File: src/rtl/mult_seq_hs.sv
// Sequential shift-add multiplier, one multiplier bit per cycle, valid/ready on both sides.
// Define MULT_ACC_EN to add the acc_clr port and a running 2*WIDTH-bit accumulator on the output.
module mult_seq_hs #(
  parameter int WIDTH = 8
) (
  input  logic               clk,
  input  logic               rst,
  input  logic               in_valid,
  output logic               in_ready,
  input  logic [WIDTH-1:0]   a,
  input  logic [WIDTH-1:0]   b,
  input  logic               signed_mode,
`ifdef MULT_ACC_EN
  input  logic               acc_clr,
`endif
  output logic               out_valid,
  input  logic               out_ready,
  output logic [2*WIDTH-1:0] product
);

  localparam int PW    = 2 * WIDTH;
  localparam int CNT_W = $clog2(WIDTH + 1);

  typedef enum logic [1:0] {IDLE, CALC, DONE} state_t;

  state_t                state_q, state_d;
  logic                  in_ready_q, in_ready_d;
  logic                  out_valid_q, out_valid_d;
  logic signed [PW-1:0]  product_q, product_d;
  logic signed [PW-1:0]  partial_q, partial_d;
  logic signed [PW-1:0]  mcand_q, mcand_d;
  logic [WIDTH-1:0]      mplier_q, mplier_d;
  logic                  sm_q, sm_d;
  logic [CNT_W-1:0]      cnt_q, cnt_d;
`ifdef MULT_ACC_EN
  logic                  clr_q, clr_d;
`endif

  logic                  last_step;
  logic signed [PW-1:0]  step_sum;

  // The multiplicand is pre-shifted each cycle, so step i only ever looks at bit 0 of the
  // right-shifting multiplier; the final signed step carries negative weight.
  always_comb begin
    last_step = (cnt_q == CNT_W'(WIDTH - 1));
    step_sum  = partial_q;
    if (mplier_q[0]) begin
      if (sm_q && last_step) step_sum = partial_q - mcand_q;
      else                   step_sum = partial_q + mcand_q;
    end
  end

  always_comb begin
    state_d     = state_q;
    out_valid_d = out_valid_q;
    product_d   = product_q;
    partial_d   = partial_q;
    mcand_d     = mcand_q;
    mplier_d    = mplier_q;
    sm_d        = sm_q;
    cnt_d       = cnt_q;
`ifdef MULT_ACC_EN
    clr_d       = clr_q;
`endif
    unique case (state_q)
      IDLE: begin
        if (in_valid && in_ready_q) begin
          state_d   = CALC;
          mcand_d   = signed_mode ? {{WIDTH{a[WIDTH-1]}}, a} : {{WIDTH{1'b0}}, a};
          mplier_d  = b;
          sm_d      = signed_mode;
          cnt_d     = '0;
          partial_d = '0;
`ifdef MULT_ACC_EN
          clr_d     = acc_clr;
`endif
        end
      end
      CALC: begin
        partial_d = step_sum;
        mcand_d   = mcand_q <<< 1;
        mplier_d  = mplier_q >> 1;
        cnt_d     = cnt_q + CNT_W'(1);
        if (last_step) begin
          state_d     = DONE;
          out_valid_d = 1'b1;
`ifdef MULT_ACC_EN
          product_d   = clr_q ? step_sum : product_q + step_sum;
`else
          product_d   = step_sum;
`endif
        end
      end
      DONE: begin
        if (out_ready) begin
          state_d     = IDLE;
          out_valid_d = 1'b0;
        end
      end
      default: state_d = IDLE;
    endcase
    // in_ready is a registered view of "next state is IDLE", so it rises one edge after reset
    in_ready_d = (state_d == IDLE);
  end

  always_ff @(posedge clk or posedge rst) begin
    if (rst) begin
      state_q     <= IDLE;
      in_ready_q  <= 1'b0;
      out_valid_q <= 1'b0;
      product_q   <= '0;
      partial_q   <= '0;
      mcand_q     <= '0;
      mplier_q    <= '0;
      sm_q        <= 1'b0;
      cnt_q       <= '0;
`ifdef MULT_ACC_EN
      clr_q       <= 1'b0;
`endif
    end else begin
      state_q     <= state_d;
      in_ready_q  <= in_ready_d;
      out_valid_q <= out_valid_d;
      product_q   <= product_d;
      partial_q   <= partial_d;
      mcand_q     <= mcand_d;
      mplier_q    <= mplier_d;
      sm_q        <= sm_d;
      cnt_q       <= cnt_d;
`ifdef MULT_ACC_EN
      clr_q       <= clr_d;
`endif
    end
  end

  assign in_ready  = in_ready_q;
  assign out_valid = out_valid_q;
  assign product   = product_q;

endmodule

File: config.mk
export PLATFORM = asap7
export DESIGN_NAME = mult_seq_hs
export DESIGN_NICKNAME = d
export VERILOG_FILES = /design/src/rtl/mult_seq_hs.sv
export SDC_FILE = /design/constraint.sdc
export NUM_CORES = 1
export LEC_CHECK = 0
export BUFFER_PORTS_ARGS = -buffer_cell BUFx2_ASAP7_75t_R
export CORE_MARGIN = 0.75
export CORE_UTILIZATION = 55
export CORNER = BC
export CTS_CLUSTER_SIZE = 30
export DETAILED_ROUTE_END_ITERATION = 10
export MAX_ROUTING_LAYER = M5
export PLACE_DENSITY = 0.75
export SLEW_MARGIN = 20
export SYNTH_ARGS = -nofsm -noshare
export SYNTH_HDL_FRONTEND = slang
export SYNTH_SLANG_ARGS = --single-unit
File: constraint.sdc
# times in ps, capacitances in fF
create_clock -name clk -period 788 [get_ports clk]
set_input_delay 78.8 -clock clk [delete_from_list [all_inputs] [get_ports clk]]
set_output_delay 78.8 -clock clk [all_outputs]
set_load 2 [all_outputs]
## Yosys cells after proc, flatten, opt, wreduce, memory -nomap -nowiden

Cells that the tools add are included.

| cells by class | value |
|---|---|
| add/sub/neg operators | 3 |
| eq/ne operators | 6 |
| multiplexer cells | 18 |
| reduce and logical (&&, ||, !) cells | 10 |

Operator list:

| kind | number |
|---|---|
| 16-bit 2-to-1 mux | 5 |
| 16-bit case mux with 2 select lines | 2 |
| 16-bit adder | 1 |
| 8-bit case mux with 2 select lines | 1 |
| 16-bit subtractor | 1 |
| 8-bit 2-to-1 mux | 1 |
| 4-bit case mux with 2 select lines | 1 |
| 2-bit 2-to-1 mux | 3 |
| 2-bit != test, second input constant | 3 |
| 2-bit case mux with 3 select lines | 1 |
| 2-bit AND reduction | 3 |
| 4-bit by 1-bit adder with 4-bit output, second input constant | 1 |
| 4-bit by 3-bit equality test with 1-bit output, second input constant | 1 |
| 2-bit logical NOT | 2 |
| 4-bit 2-to-1 mux | 1 |
| 2-bit nonzero test | 2 |
| 3-bit AND reduction | 1 |
| 2-bit by 1-bit equality test with 1-bit output, second input constant | 1 |
| 2-bit equality test, second input constant | 1 |
| 1-bit logical AND | 2 |
| 1-bit 2-to-1 mux | 2 |
| 1-bit case mux with 2 select lines | 1 |

| word-level totals | value |
|---|---|
| bits in registers | 65 |
| output and inout port bits | 18 |
| logic and storage cells | 46 |

## Logic depth before layout (Yosys ltp)

Gate-level depths: netlist of the first run.

| depth | value |
|---|---|
| depth after elaboration | 5 |
| depth in mapped cells | 13 |
| depth with buffers taken out | 11 |

## Worst setup path before layout of the first run

No wires, ideal clock.

| timing path | value |
|---|---|
| path kind | register to register |
| from | reg sm_q |
| to | reg partial_q[14] |
| arrival time | 314.6 ps |
| setup slack | 458.8 ps |
| stages on the path, launching flop included | 14 |
| path buffers | 2 |
| path through | DFFASRHQNx1 BUFx2 INVx1 BUFx2 AO31x2 XNOR2x2 FAx1 NAND2x1 OA211x2 OR4x1 OA221x2 XOR2x2 AND4x1 OR3x2 |

| between the ends | value |
|---|---|
| longest elaborated chain between the ends | 4 |

RTL lines:

| element | line | text |
|---|---|---|
| start, declared | 33 | `logic sm_q, sm_d;` |
| start signal, assigned | 128 | `sm_q <= sm_d;` |
| 1-bit logical AND | 48 | `if (sm_q && last_step) step_sum = partial_q - mcand_q;` |
| 16-bit 2-to-1 mux | 48 |  |
| 16-bit 2-to-1 mux | 47 | `if (mplier_q[0]) begin` |
| 16-bit case mux with 2 select lines | 65 | `unique case (state_q)` |
| end signal, assigned | 125 | `partial_q <= partial_d;` |
| end, declared | 30 | `logic signed [PW-1:0] partial_q, partial_d;` |

Every way passes these cells.
A chain may end at the register's enable or synchronous reset.

## Worst setup path after layout of the first run

| timing path | value |
|---|---|
| from | reg mcand_q[0] |
| to | reg partial_q[14] |

| between the ends | value |
|---|---|
| longest elaborated chain between the ends | 4 |
| elaborated cells on any way between the ends | 5 |

RTL lines:

| element | line | text |
|---|---|---|
| start, declared | 31 | `logic signed [PW-1:0] mcand_q, mcand_d;` |
| start signal, assigned | 126 | `mcand_q <= mcand_d;` |
| 16-bit adder or 16-bit subtractor (tied branches) | 49, 48 |  |
| 16-bit 2-to-1 mux (*) | 48 |  |
| 16-bit 2-to-1 mux (*) | 47 |  |
| 16-bit case mux with 2 select lines (*) | 65 |  |

Mark *: on every way between the ends. The rest lies on a longest branch, timed or not.

==> results of run 1 <==
## layout make-up
class	instances	area, µm²
timing repair buffer	41	3.21
clock inverter	6	0.496
clock buffer	10	1.09
tap	86	2.51
tie	65	2.84
fill	767	53.4
inverter	55	2.42
multi-input combinational	422	47.3
sequential	65	24.6
## report_power, final
| group | leakage, nW | switching [mW] | internal (mW) |
|---|---|---|---|
| Sequential | 7.44 | 0.109 | 0.210 |
| Clock | 1.20 | 0.0515 | 0.0375 |
| Combinational | 37.2 | 0.407 | 0.471 |
| Total | 45.8 | 0.568 | 0.718 |
## worst register-to-register path, stage delays in order (launching register included)
cell,delay [ps]
DFFASRHQNx1,74
AND4x2,61
AND5x1,39
AO32x1,20
XOR2x2,32
XNOR2x2,32
OR3x1,23
OA221x2,27
XOR2x2,27
AND4x1,22
OR3x2,13
## cell usage in the layout, fill, tap and decap left out, types with 3 or more instances in the layout
cell / instances
AOI211x1: 3
OAI21x1: 19
MAJx2: 5
BUFx2: 38
TIEHIx1: 65
XNOR2x2: 25
XNOR2x1: 3
AO21x1: 35
OR4x1: 11
NAND2x1: 49
INVx1: 54
AO32x1: 8
NAND3x1: 5
BUFx4: 9
OAI22x1: 5
AO211x2: 5
AO22x1: 3
OR3x1: 30
AND3x1: 22
OA31x2: 3
OA211x2: 35
NOR2x1: 10
OR2x2: 13
XOR2x2: 9
AND4x1: 11
AND2x2: 33
OA21x2: 33
INVx3: 4
AOI21x1: 24
DFFASRHQNx1: 65
AO31x2: 6
## cells in the mapped netlist (4+ instances only)
library cell,n
DFFASRHQNx1,65
INVx1,55
NAND2x1,49
AO21x1,35
BUFx2,35
OA211x2,35
AND2x2,33
OA21x2,33
OR3x1,30
XNOR2x2,25
AOI21x1,24
AND3x1,22
OAI21x1,19
OR2x2,13
AND4x1,11
OR4x1,11
NOR2x1,10
XOR2x2,9
AO32x1,8
AO31x2,6
AO211x2,5
MAJx2,5
NAND3x1,5
OAI22x1,5
BUFx6f,4
## per-stage QoR
stage	instance area, µm²	total power [mW]	instances	worst slack (ps)
after floorplan	80.6	1.13	649	459
after global placement	82.6	1.18	732	414
after detailed placement	82.6	1.20	732	411
after CTS	84.2	1.28	748	407
after global routing	84.5	1.33	750	396
final	84.5	1.29	750	406
## registers in the layout, indices dropped and copies added (netlist names)
signal,count
sm_q,1
in_ready,1
mcand_q,16
mplier_q,8
out_valid,1
state_q,2
product,16
partial_q,16
cnt_q,4
## routing by layer
layer / part of all wire / vias up
M3: 0.51 / 295
M4: 0.079 / 36
M5: 0.019 / 0
M1: - / 2133
M7: 0 / -
M6: 0 / 0
M2: 0.39 / 3181
## cells by family after synthesis
kind of cell	after synthesis	synth area share
AOI/OAI and AO/OA	185	0.287
DFF	65	0.317
buffers and inverters	97	0.0746
other	1	0.000562
xor gates and xnor gates	37	0.0768
and+or+nand+nor	194	0.233
adders and majority gates	6	0.0111
## path summary, 6_finish.rpt
kind	end	slack, ps	depth (start not counted)
setup / recovery	partial_q[14]	406	10
hold reg to reg	mplier_q[6]	36	1
max in group asynchronous	partial_q[8]	662	2
setup reg to reg	partial_q[14]	406	10
min in group asynchronous	mplier_q[2]	78	2
hold / removal	mplier_q[6]	36	1
==> out/qor.txt, run 1 <==
SETUP PATH
----------------------------------------------------------------------------------------------------
Critical path, cell by cell                                                             AND4x2 -> AND5x1 -> AO32x1 -> XOR2x2 -> XNOR2x2 -> OR3x1 -> OA221x2 -> XOR2x2 -> AND4x1 -> OR3x2
Worst Path Class, Setup                                                                   reg -> reg
Number of buffers and inverters on the critical path                                               0
Endpoint kind of the worst setup timing path                                                    flop
Crit path max-delay family                                                              simple AND/OR/NAND/NOR gates
Data arrival time of the critical path                                                        418 ps
Peak fanout along the critical path                                                               16
Critical Path Slowest Stage Cell                                                         DFFASRHQNx1
Cell with the most instances on the worst path                                                XOR2x2
Reg-to-reg critical path startpoint                                                       mcand_q[0]
CP startpoint                                                                             mcand_q[0]
Launching element type of the critical path                                                     flop
Crit-path max cell delay                                                                       74 ps
Critical Path RT                                                                              824 ps

TIMING
----------------------------------------------------------------------------------------------------
Slew Viols, Final                                                                                  0
Clock period minus worst slack                                                                382 ps
Total negative slack                                                                            0 ps
Tightest Pin Transition                                                                       228 ps
Skew final                                                                                   3.28 ps
Final worst path period share                                                                  0.485
Final-report setup violation count                                                                 0
Worst rel slew slack                                                                           0.289
Number of failing hold endpoints at the final stage                                                0
RSZ-0062 raised after global routing                                                              no
Hold Worst Slack                                                                             36.1 ps
Maximum frequency from static timing analysis                                               2620 MHz

PLACEMENT
----------------------------------------------------------------------------------------------------
Detailed Place HPWL                                                                          1.06 mm
Routability-driven placement congestion ratio                                                  0.681
Number of input and output port buffers inserted                                                  38

LOGIC SYNTHESIS
----------------------------------------------------------------------------------------------------
Post-synthesis instance area                                                                77.8 µm²
Dominant synthesized flop cell                                                           DFFASRHQNx1
Distinct cell type count after synthesis                                                          44
Synthesized area divided by synthesized cell count                                         0.133 µm²
Fraction of post-synthesis cell area in the top cell type by area                              0.317
Yosys warns                                                                                        1
Cell types with the largest area share after synthesis                                  DFFASRHQNx1, NAND2x1, OA211x2
Share of flip-flops with an asynchronous set or reset                                           1.00
Library cell with the largest summed area after synthesis                                DFFASRHQNx1
Proportion of synthesized chip area in sequential cells                                        0.317
Register bit total from synthesis                                                                 65
Number of instances in the synthesized netlist                                                   585

CTS
----------------------------------------------------------------------------------------------------
Clock Path Buffers                                                                                 2
CTS Hold Buffers Added                                                                             0
Clock-pin slew reported for the worst setup and hold paths after clock tree synthesis          19 ps
TritonCTS clock tree                                                                            done
Cell at the root of the clock tree                                                             BUFx4
Post-CTS repair timing setup buffer count                                                          0
CTS HTree Levels                                                                                   3
Clock buffer count from CTS                                                                        9
Clock network latency to the later pin of the worst-skew pair                                  48 ps
Gates resized, CTS repair                                                                          0
TritonCTS sink count                                                                              65

FLOORPLANNING
----------------------------------------------------------------------------------------------------
Chip height                                                                                  13.4 µm
Initial cell density of the core                                                               0.564
Die area                                                                                     179 µm²
Die boundary width                                                                           13.4 µm
Core Footprint                                                                               138 µm²
Row count                                                                                         43
Boundary Pins                                                                                     39

ROUTING
----------------------------------------------------------------------------------------------------
Final routed DRC violation total                                                                   0
M3 Wirelength                                                                                 770 µm
Number of iterations in the first detailed-routing pass                                            4
Via-to-Cell Ratio                                                                               7.53
Antenna Violating Nets Remaining                                                                   0
Total vias in the final route                                                                   5645
Starting DRC count in detailed routing                                                           212
Routed M4 length                                                                              119 µm
Wire length the detailed router placed on M2                                                  581 µm
Wire length per cell after detailed routing                                                  2.00 µm
Wire length reported by the detailed router                                                  1.50 mm

GRT
----------------------------------------------------------------------------------------------------
Total Routing Usage GR                                                                         0.137
Fraction of M3 tracks used by global routing                                                   0.216
M2 layer usage reported by global route                                                        0.249
Pin count of the biggest net entering global routing                                              66
Aggregate global routing overflow                                                                  0
Most utilized layer in the global route result                                                    M2
Fraction of M4 tracks used by global routing                                                  0.0199
Wire length of the first global-routing pass                                                 2.43 mm
Number of global-route vias before repair                                                       5065

CELLS AND AREA
----------------------------------------------------------------------------------------------------
Fin util                                                                                       0.613
Number of antenna repair diodes                                                                    0
Fraction of layout instances using a drive strength above 1                                    0.355
Final Net Count                                                                                  681
Area overhead of the layout relative to synthesis                                              8.64%

RUN
----------------------------------------------------------------------------------------------------
Max-cap violations                                                                                 0

HOLD PATH
----------------------------------------------------------------------------------------------------
Worst min path class                                                                      reg -> reg
Source of the worst hold timing path                                                     mplier_q[7]

OUTCOME
----------------------------------------------------------------------------------------------------
Result of the run                                                                       complete, no violations

PWR
----------------------------------------------------------------------------------------------------
Peak VDD IR                                                                                  5.15 mV
Total power divided by cell area                                                        15200 nW/µm²
Leakage power                                                                                45.8 nW

Note: power is estimated with default switching activity, not from simulation.
==> run 2, diff against run 1 <==
- PLACE_DENSITY: 0.75 -> 0.78
- clock period: 788 -> 340 ps (I/O delays scaled with it)
==> out/qor.txt, run 2 (synthesized netlist as in run 1, its figures left out) <==
SETUP PATH
----------------------------------------------------------------------------------------------------
Launching element type of the critical path                                                     flop
Endpoint kind of the worst setup timing path                                                    flop
Worst Path Class, Setup                                                                   reg -> reg
Reg-to-reg critical path startpoint                                                         cnt_q[2]
Critical Path RT                                                                              374 ps   -450 ps
CP startpoint                                                                               cnt_q[2]
Data arrival time of the critical path                                                        367 ps   -51 ps
Peak fanout along the critical path                                                                5   -11

PWR
----------------------------------------------------------------------------------------------------
Relative contribution of the clock network to total power                                      0.075   +0.006
Peak VDD IR                                                                                  10.4 mV   +100%
Switching fraction of total power                                                              0.430   -0.0114
Leakage power                                                                                49.2 nW   +7.3%
Combinational cell fraction of total power                                                     0.718   +0.035
Net load switching power                                                                     1.33 mW   +130%
Total power divided by cell area                                                        35300 nW/µm²   +130%
P_int                                                                                        1.77 mW   +150%
Fraction of power consumed by sequential logic                                                 0.206   -0.042

FLOORPLANNING
----------------------------------------------------------------------------------------------------
Die area                                                                                     179 µm²   unchanged
Die boundary width                                                                           13.4 µm   unchanged
Row count                                                                                         43   unchanged
Initial cell density of the core                                                               0.564   unchanged
Chip height                                                                                  13.4 µm   unchanged
Boundary Pins                                                                                     39   unchanged
Core Footprint                                                                               138 µm²   unchanged

CELLS AND AREA
----------------------------------------------------------------------------------------------------
Number of antenna repair diodes                                                                    0   unchanged
Non-Filler Instances                                                                             785   +4.7%
Fin util                                                                                       0.637   +0.0242
Final Net Count                                                                                  716   +5.1%
Area of all placed cells without fillers                                                    87.9 µm²   +3.9%
Area overhead of the layout relative to synthesis                                              12.9%
Commonest non-fill, non-tap cells in the layout                                         DFFASRHQNx1, TIEHIx1, INVx1, NAND2x1, BUFx2
Fraction of layout instances using a drive strength above 1                                    0.388   +0.0323

ROUTING
----------------------------------------------------------------------------------------------------
Total vias in the final route                                                                   5751   +1.9%
Final routed DRC violation total                                                                   0   unchanged
Antenna Violating Nets Remaining                                                                   0   unchanged
Starting DRC count in detailed routing                                                           186   -12%
Via-to-Cell Ratio                                                                               7.33   -2.7%
Wire length reported by the detailed router                                                  1.54 mm   +2.5%
Wire length per cell after detailed routing                                                  1.96 µm   -2.0%
Number of iterations in the first detailed-routing pass                                            4   unchanged

CTS
----------------------------------------------------------------------------------------------------
TritonCTS sink count                                                                              65   unchanged
CTS HTree Levels                                                                                   3   unchanged
TritonCTS clock tree                                                                            done
Clock-pin slew reported for the worst setup and hold paths after clock tree synthesis          17 ps   -2 ps
Cell at the root of the clock tree                                                             BUFx4
Clock Path Buffers                                                                                 2   unchanged
Clock network latency to the later pin of the worst-skew pair                                  48 ps   about the same
Clock buffer count from CTS                                                                        9   unchanged

PLACEMENT
----------------------------------------------------------------------------------------------------
Instance area after placement                                                               85.3 µm²   +3.3%
Placed cell count                                                                                763   +4.2%
Number of input and output port buffers inserted                                                  38   unchanged
Detailed Place HPWL                                                                          1.14 mm   +8.0%
Setup WS pre-CTS                                                                             4.43 ps   -406 ps
Routability-driven placement congestion ratio                                                  0.665   -2.3%

TIMING
----------------------------------------------------------------------------------------------------
Skew final                                                                                   3.30 ps   +0.0139 ps
Maximum frequency from static timing analysis                                               3000 MHz   +15%
Clock period minus worst slack                                                                333 ps   -49.0 ps
Final-report setup violation count                                                                 0   unchanged
Number of failing hold endpoints at the final stage                                                0   unchanged
Total negative slack                                                                            0 ps   unchanged
Tightest Pin Transition                                                                       217 ps   -10.9 ps
Worst rel slew slack                                                                           0.323   +0.0339
Post-layout worst setup margin                                                               6.71 ps   -399 ps
Final worst path period share                                                                  0.980   +0.495
RSZ-0062 raised after global routing                                                              no
Slew Viols, Final                                                                                  0   unchanged

GRT
----------------------------------------------------------------------------------------------------
Number of global-route vias before repair                                                       5472   +8.0%
Total Routing Usage GR                                                                         0.145   +0.00758
Aggregate global routing overflow                                                                  0   unchanged
Wire length of the first global-routing pass                                                 2.58 mm   +6.2%
Pin count of the biggest net entering global routing                                              66   unchanged

HOLD PATH
----------------------------------------------------------------------------------------------------
Worst min path class                                                                       in -> reg
Source of the worst hold timing path                                                       out_ready

OUTCOME
----------------------------------------------------------------------------------------------------
Result of the run                                                                       complete, no violations

RUN
----------------------------------------------------------------------------------------------------
Max-cap violations                                                                                 0   unchanged

[run 2: cell count changes in the layout (fill, tap and decap cells not counted), sizes merged]
cell	previous run	this run
OR3	33	34
BUF	51	88
INV	61	58
[run 2: path summary, 6_finish.rpt]
check / slack (ps) / to / cells past startpoint
max: 7 / partial_q[14] / 11
min: 4 / state_q[1] / 3
max reg2reg: 7 / partial_q[14] / 11
min reg2reg: 37 / mplier_q[5] / 1
max in group asynchronous: 264 / product[4] / 2
min in group asynchronous: 32 / mplier_q[0] / 2
[run 2: timing repair]
action	in CTS	in global routing
setup endpoints to repair	1	1
resized for setup	1	1
gates cloned	0	1
pin swaps	0	3
setup buffers	0	4
endpoints found under the hold margin	1	0
hold buffers	1	0
[run 2: worst max-delay path, stage by stage (launching register included)]
cell         delay (ps)
DFFASRHQNx1          47
BUFx6f               18
OR3x2                31
OR3x2                30
OA21x2               17
AO32x1               22
OA211x2              33
OR4x1                30
OA221x2              28
XOR2x2               27
AND4x1               22
OR3x2                12
[run 2: final cells by class]
cell class	instances	area (µm²)
Clock buffer	13	1.63
Inverter	55	2.42
Tie cell	65	2.84
Timing Repair Buffer	75	6.05
Sequential cell	65	24.6
Multi-Input combinational cell	423	47.5
Clock inverter	3	0.248
Tap cell	86	2.51
Fill cell	710	50.1
[run 2: power groups by stage]
stage | Sequential, mW | Combinational [mW] | Clock [mW]
global route | 0.651 | 2.32 | 0.246
finish | 0.640 | 2.23 | 0.233
CTS | 0.640 | 2.21 | 0.236
global placement | 0.642 | 2.18 | 0
detailed placement | 0.647 | 2.21 | 0
floorplan | 0.603 | 2.01 | 0
[run 2: stage by stage]
stage | hold WS, ps | total power [mW]
global route | 1.00 | 3.22
detailed placement | 38.6 | 2.85
floorplan | 37.2 | 2.61
finish | 3.64 | 3.10
global placement | 38.6 | 2.82
CTS | 1.91 | 3.09
[run 2: per-layer routing]
metal / GRT usage / vias to the layer above / wire [µm]
M1: - / 2205 / -
M2: 0.253 / 3200 / 588
M3: 0.235 / 316 / 804
M4: 0.0168 / 30 / 111
M5: 0.0340 / 0 / 33
M6: - / 0 / 0
M7: - / - / 0
